$ cat src/rtl/tt_calc_entry.sv
// Operand-entry sequencer for the 4-bit calculator ALU: synchronises and debounces
// ENTER/CLEAR, then captures A, B and the opcode in turn from a shared switch bank.
module tt_calc_entry #(
  parameter int DEBOUNCE_CYCLES = 16
) (
  input  logic       clk,
  input  logic       rst_n,
  input  logic [3:0] sw_in,
  input  logic       btn_enter,
  input  logic       btn_clear,
  output logic [3:0] a_out,
  output logic [3:0] b_out,
  output logic [1:0] op_out,
  output logic       operands_valid,
  output logic [1:0] state_out
);

  localparam logic [1:0] S_A    = 2'b00;
  localparam logic [1:0] S_B    = 2'b01;
  localparam logic [1:0] S_OP   = 2'b10;
  localparam logic [1:0] S_SHOW = 2'b11;

  localparam logic [7:0] LIMIT = 8'(DEBOUNCE_CYCLES);

  // Bit 0 is ENTER, bit 1 is CLEAR throughout the button path.
  logic [1:0] raw;
  logic [1:0] sync1;
  logic [1:0] sync2;
  logic [1:0] deb;
  logic [1:0] deb_q;
  logic [7:0] cnt [2];
  logic       enter_ev;
  logic       clear_ev;
  logic [1:0] state;

  assign raw = {btn_clear, btn_enter};

  always_ff @(posedge clk or negedge rst_n) begin
    if (!rst_n) begin
      sync1  <= 2'b00;
      sync2  <= 2'b00;
      deb    <= 2'b00;
      deb_q  <= 2'b00;
      cnt[0] <= 8'd0;
      cnt[1] <= 8'd0;
    end else begin
      sync1 <= raw;
      sync2 <= sync1;
      deb_q <= deb;
      for (int i = 0; i < 2; i++) begin
        if (sync2[i] == deb[i]) begin
          cnt[i] <= 8'd0;
        end else if (cnt[i] + 8'd1 == LIMIT) begin
          deb[i] <= sync2[i];
          cnt[i] <= 8'd0;
        end else begin
          cnt[i] <= cnt[i] + 8'd1;
        end
      end
    end
  end

  // Press events are the debounced rising edge; releases are ignored.
  assign enter_ev = deb[0] & ~deb_q[0];
  assign clear_ev = deb[1] & ~deb_q[1];

  always_ff @(posedge clk or negedge rst_n) begin
    if (!rst_n) begin
      state          <= S_A;
      a_out          <= 4'd0;
      b_out          <= 4'd0;
      op_out         <= 2'd0;
      operands_valid <= 1'b0;
    end else begin
      operands_valid <= 1'b0;
      if (clear_ev) begin
        state  <= S_A;
        a_out  <= 4'd0;
        b_out  <= 4'd0;
        op_out <= 2'd0;
      end else if (enter_ev) begin
        case (state)
          S_A: begin
            a_out <= sw_in;
            state <= S_B;
          end
          S_B: begin
            b_out <= sw_in;
            state <= S_OP;
          end
          S_OP: begin
            op_out         <= sw_in[1:0];
            operands_valid <= 1'b1;
            state          <= S_SHOW;
          end
          default: begin
            a_out <= sw_in;
            state <= S_B;
          end
        endcase
      end
    end
  end

  assign state_out = state;

endmodule

$ cat config.mk
export PLATFORM = asap7
export DESIGN_NAME = tt_calc_entry
export DESIGN_NICKNAME = d
export VERILOG_FILES = /design/src/rtl/tt_calc_entry.sv
export SDC_FILE = /design/constraint.sdc
export NUM_CORES = 1
export LEC_CHECK = 0
export BUFFER_PORTS_ARGS = -buffer_cell BUFx2_ASAP7_75t_R
export CAP_MARGIN = 20
export CORE_UTILIZATION = 52
export CORNER = TC
export DETAILED_ROUTE_END_ITERATION = 16
export PLACE_DENSITY_LB_ADDON = 0.1
export SYNTH_ARGS = -nofsm -noshare
export SYNTH_HDL_FRONTEND = slang
export SYNTH_SLANG_ARGS = --single-unit
$ cat constraint.sdc
# times in ps, capacitances in fF
create_clock -name clk -period 220 [get_ports clk]
set_input_delay 0 -clock clk [delete_from_list [all_inputs] [get_ports clk]]
set_output_delay 0 -clock clk [all_outputs]
set_load 0.5 [all_outputs]
==> results of run 1 <==
==> worst min path at each step <==
stage                                end  slack [ps]  cells past startpoint
floorplan           a_out[0]$_DFFE_PN0P_         -21                      0
global placement      sync1[1]$_DFF_PN0_           5                      1
detailed placement    sync1[1]$_DFF_PN0_           6                      1
CTS                 a_out[0]$_DFFE_PN0P_           2                      3
global route        a_out[0]$_DFFE_PN0P_           2                      3
finish                  cnt[1]$_DFF_PN0_           3                      3
==> layout make-up <==
type	count	area share
clock buffers	7	0.01872
multi-input cells	89	0.3072
inverters	18	0.02541
flip-flops and latches	37	0.4289
tie cells	37	0.04949
repair buffers	53	0.1257
well taps	50	0.04458
==> repair_timing <==
item                       in CTS  in global routing
hold endpoints to repair       42                  0
hold buffers                   16                  0
gates resized for setup         0                  0
setup endpoints to repair       1                  0
setup buffers                   1                  0
==> cell families (layout without fill, tap and decap cells) <==
kind of cell / after synthesis / count (layout) / share of synthesized area
AND/OR/NAND/NOR: 53 / 53 / 0.2058
flip-flops: 37 / 37 / 0.5438
AO/OA/AOI/OAI: 30 / 30 / 0.1464
buffers and inverters: 26 / 78 / 0.06501
XOR/XNOR: 6 / 6 / 0.03731
other: 1 / 37 / 0.001696
==> worst max-delay path, stage by stage, from the launching register on <==
cell and delay (ps):
DFFASRHQNx1 73, OR5x1 68, BUFx3 31, OA211x2 31
==> stage by stage <==
step                std cells  power (uW)
floorplan                 189       156.2
global placement          267       166.7
detailed placement        267       167.8
CTS                       291       273.5
global route              291       280.9
finish                    291       272.1
==> cells in the mapped netlist <==
cell and instances:
OR4x1 2, OR4x2 1, INVx2 3, OA31x2 3
OA21x2 4, AOI21x1 4, AND3x2 2, OR2x2 1
XOR2x2 5, INVx1 15, BUFx3 3, AND4x2 1
TIEHIx1 1, OA211x2 9, XNOR2x2 1, BUFx2 2
OR5x1 8, OR2x4 1, NAND3x1 2, BUFx6f 3
NAND2x1 5, OAI21x1 8, OR3x1 5, DFFASRHQNx1 37
AND3x1 6, AND4x1 10, AOI211x1 1, AO21x1 1
AND2x2 5, NOR2x1 4
==> flip-flops by register name, summed over array words and instances (netlist names) <==
register,count
a_out,4
deb,2
sync1,2
cnt,16
sync2,2
b_out,4
op_out,2
deb_q,2
state_out,2
operands_valid,1
==> power by group through the flow <==
stage / Clock (uW) / Sequential (uW) / Combinational (uW)
2_1_floorplan: 0 / 132 / 24.3
3_3_place_gp: 0 / 131 / 35.7
3_5_place_dp: 0 / 131 / 36.6
4_1_cts: 105 / 127 / 42.1
5_1_grt: 109 / 127 / 44.8
6_report: 103 / 127 / 42.3
==> routing by layer <==
metal  global-route usage  up-vias  share of wire  wire, um
M7                      0        -              0         0
M6                      0        0              0         0
M5                0.02181        0          0.021         9
M4                0.02500       11          0.076        33
M3                 0.1529       71           0.53       229
M2                 0.1518      959           0.37       163
M1                      -      679              -         -
==> metrics.md, run 1 <==
| Metric | Value |
|---|---|
| Via count | `1,720` |
| Internal power | `184.8 uW` |
| I/O pin cnt | `21` |
| Syn avg cell area | `0.1686 um^2` |
| Fin. Hold Viols | `0` |
| Total Nets Final | `249` |
| Switching pwr | `87.34 uW` |
| Detailed Route WL | `436 um` |
| Worst-Skew Late Latency | `52 ps` |
| Flops & latches, synth | `37` |
| Pwr Density | `8321 mW/mm^2` |
| GP Congestion | `0.5422` |
| Placed Instance Area | `30.84 um^2` |
| Largest area contributor in the netlist | `DFFASRHQNx1` |
| Crit Reg-Reg Startpoint | `cnt[9]$_DFF_PN0_` |
| Clk pwr share | `0.379` |
| Clk_skew | `5.071 ps` |
| WS Path Type | `reg -> reg` |
| Min Clock Period, post-route | `209.8 ps` |
| DRC | `0` |
| Sw Share | `0.3210` |
| Synth warn | `1` |
| Port Buf Inserts | `20` |
| Syn Std Cell Area | `25.79 um^2` |
| Crit end category | `register` |
| Cell variety after synth | `30` |
| Critical Path RT | `267 ps` |
| Final setup fails | `0` |
| Run status | `finished, final reports clean` |
| Final period util | `0.9538` |
| Sequential share of power | `0.466` |
| H-tree Lvls | `2` |
| Fill count | `244` |
| Comb power frac | `0.155` |
| Initial Util | `0.5485` |
| Max_cap viols | `0` |
| Antenna Cells | `0` |
| Routed WL per cell | `1.498 um` |
| Reg-to-reg slack, setup | `10 ps` |
| DR vias/cell | `5.911` |
| Max clock buf depth | `2` |
| Worst-path clk slew | `33 ps` |
| Final TNS setup | `0 ps` |
| CTS tree | `built` |
| CP endpoint | `cnt[14]$_DFF_PN0_` |
| Final Util | `0.6955` |
| Number of buffers inserted during clock tree synthesis | `5` |
| Area delta synth->final | `26.79%` |
| Fin Hold WS | `2.512 ps` |
| Multi-input combinational cell area | `10.05 um^2` |
| Fmax achieved | `4.765 GHz` |
| Register Area | `14.03 um^2` |
| Area share of the largest cell type after synthesis | `0.5438` |
| DIE AREA | `81.76 um^2` |
| Hold Path Class | `in -> async` |
| Dpl hpwl | `322.3 um` |
| Antenna Nets Post-Route | `0` |
| Placement Rows | `25` |
| Most common cell after layout, fill and taps aside | `BUFx2` |
| Worst Setup SP | `cnt[9]$_DFF_PN0_` |
| Crit Path Max Fanout | `5` |
| Dpl ws | `6.622 ps` |
| Grt ovf | `0` |
| Starting DRT DRC Count | `41` |
| Worst Max-Slew Pin Slew | `160.7 ps` |
| Root buffer cell | `BUFx2` |
| Peak supply drop | `2238 uV` |
| Leakage Power | `0.02431 uW` |
| Slew margin rel. | `0.4979` |
| Number of global-route vias before repair | `1,684` |
| Startpoint Class | `register` |
| Capture point of the worst reg-to-reg path | `cnt[14]$_DFF_PN0_` |
| Setup WS post-layout | `10.16 ps` |
| Register area share after synthesis | `0.5438` |
| CORE AREA | `47.02 um^2` |
| Reg2reg path depth | `3` |
| Die X | `9.042 um` |
| Post-route cell area | `32.70 um^2` |
| First-pass GRT wire length | `736 um` |
| Clock sinks | `37` |
| GRT Overall Usage | `0.07219` |
| Share of cells above drive strength 1 | `0.3983` |
| Synth area leaders | `DFFASRHQNx1, OA211x2, AND4x1` |
| Maximum number of pins on one net before global-route repair | `38` |
| RSZ-0062 raised after global routing | `no` |
| DR pass1 iterations | `4` |
| Critical Path AT | `257 ps` |
| Commonest cells after routing, fill and taps aside | `BUFx2, DFFASRHQNx1, TIEHIx1` |
| Fin. max-slew vios | `0` |
| Die Ht | `9.042 um` |
| Cells after synthesis | `153` |
Power figures use the tool's default switching activity.
==> run 2, diff against run 1 <==
PLACE_DENSITY = 0.78   (was not set)
PLACE_DENSITY_LB_ADDON = not set   (was 0.1)
==> metrics.md, run 2 (same netlist as run 1, synthesis figures left out) <==
| Metric | Value |
|---|---|
| CTS tree | `built` |
| Fin. Hold Viols | `0` |
| Top cell family by delay on the critical path | `flip-flops` |
| Clk_skew | `4.699 ps` |
| Antenna Cells | `0` |
| M3 wire length | `242 um` |
| Biggest regs | `cnt x16, a_out x4, b_out x4` |
| Area delta synth->final | `26.79%` |
| Fin Hold WS | `3.664 ps` |
| Crit path cell chain | `XOR2x2, OR4x1, OA211x2` |
| Maximum number of pins on one net before global-route repair | `38` |
| CP bufs+invs | `0` |
| Largest register FFs | `16` |
| Fin. max-slew vios | `0` |
| Most common cell after layout, fill and taps aside | `BUFx2` |
| Die X | `9.042 um` |
| Crit end category | `register` |
| Final period util | `0.9830` |
| Max clock buf depth | `2` |
| Reg-to-reg slack, setup | `4 ps` |
| Crit Path Max Fanout | `7` |
| Final TNS setup | `0 ps` |
| Register Area | `14.03 um^2` |
| Peak supply drop | `2981 uV` |
| Crit-path max cell delay | `89 ps` |
| Min Clock Period, post-route | `216.3 ps` |
| Number of global-route vias before repair | `1,669` |
| M4 wire length | `38 um` |
| Total Nets Final | `249` |
| Post-CTS Resized | `0` |
| M2 WL | `148 um` |
| Multi-input combinational cell area | `10.05 um^2` |
| Leakage Power | `0.02422 uW` |
| Critical-path top delay cell | `DFFASRHQNx1` |
| Fill count | `217` |
| Share of cells above drive strength 1 | `0.3983` |
| Critical Path RT | `270 ps` |
| RSZ-0062 raised after global routing | `no` |
| Routed WL per cell | `1.519 um` |
| Max_cap viols | `0` |
| DIE AREA | `81.76 um^2` |
| GP Congestion | `0.5418` |
| Pwr Density | `8343 mW/mm^2` |
| Die Ht | `9.042 um` |
| Hold Path Class | `in -> async` |
| DR vias/cell | `5.986` |
| Critical Path AT | `266 ps` |
| Run status | `finished, final reports clean` |
| Final setup fails | `0` |
| Clock sinks | `37` |
| Detailed Route WL | `442 um` |
| Startpoint Class | `register` |
| GRT Overall Usage | `0.07252` |
| Starting DRT DRC Count | `37` |
| Grt ovf | `0` |
| Dpl hpwl | `323.4 um` |
| WS Path Type | `reg -> reg` |
| Worst-Skew Late Latency | `52 ps` |
| DRC | `0` |
| Port Buf Inserts | `20` |
| Commonest cells after routing, fill and taps aside | `BUFx2, DFFASRHQNx1, TIEHIx1` |
| Placement Rows | `25` |
| First-pass GRT wire length | `738 um` |
| Via count | `1,742` |
| H-tree Lvls | `2` |
| I/O pin cnt | `21` |
| Fmax achieved | `4.624 GHz` |
| Post-CTS Setup Inserts | `0` |
| Worst Max-Slew Pin Slew | `155.9 ps` |
| Slew margin rel. | `0.5128` |
| CORE AREA | `47.02 um^2` |
| Worst-path clk slew | `31 ps` |
| Root buffer cell | `BUFx2` |
| Antenna Nets Post-Route | `0` |
| Largest Register | `cnt` |
| Number of buffers inserted during clock tree synthesis | `5` |
| DR pass1 iterations | `4` |
| Initial Util | `0.5485` |
run 2: cell counts in the layout (fill, tap and decap cells not counted):
No cell type changed its count.
run 2: path summary, 6_finish.rpt:
path,end,from,cells after the start
max,a_out[0]$_DFFE_PN0P_,state_out[0]$_DFFE_PN0P_,3
min,cnt[1]$_DFF_PN0_,rst_n,3
max reg2reg,a_out[0]$_DFFE_PN0P_,state_out[0]$_DFFE_PN0P_,3
min reg2reg,sync2[1]$_DFF_PN0_,sync1[1]$_DFF_PN0_,1
max in group asynchronous,state_out[0]$_DFFE_PN0P_,rst_n,3
min in group clk,a_out[0]$_DFFE_PN0P_,sw_in[0],3
run 2: report_power, final:
part	internal, uW	switching, uW	total [uW]
clock network	42.8	60.1	103
registers	123	3.92	127
logic	19.6	23.6	43.2
total	185	87.5	273
run 2: final cells by class:
class | count | area share
well taps | 50 | 0.04458
flip-flops and latches | 37 | 0.4289
clock buffers | 7 | 0.01872
inverters | 18 | 0.02541
repair buffers | 53 | 0.1257
tie cells | 37 | 0.04949
multi-input cells | 89 | 0.3072
run 2: stage by stage:
stage                     total power, uW  utilization  instance area (um^2)  worst slack (ps)  instances
after global routing                283.5       0.6955                 32.70             1.381        291
after global placement              167.5       0.6577                 30.92             11.74        268
after floorplan                     156.2            -                 27.37             7.244        189
after CTS                           272.8       0.6909                 32.48             4.470        288
after detailed placement            168.7       0.6577                 30.92             6.993        268
final                               272.8       0.6955                 32.70             3.740        291
run 2: worst min-delay path: stages:
cell	delay, ps
BUFx2	13
BUFx2	16
BUFx2	68
run 2: repair_timing:
action,in CTS,in global routing
hold buffers,13,3
setup endpoints to repair,0,0
endpoints found under the hold margin,42,3
run 2: per-layer routing:
layer	share of wire	GRT usage	up-vias
M4	0.086	0.02760	28
M5	0.027	0.02126	0
M6	0	0	0
M1	-	-	679
M7	0	0	-
M2	0.33	0.1451	941
M3	0.55	0.1585	94
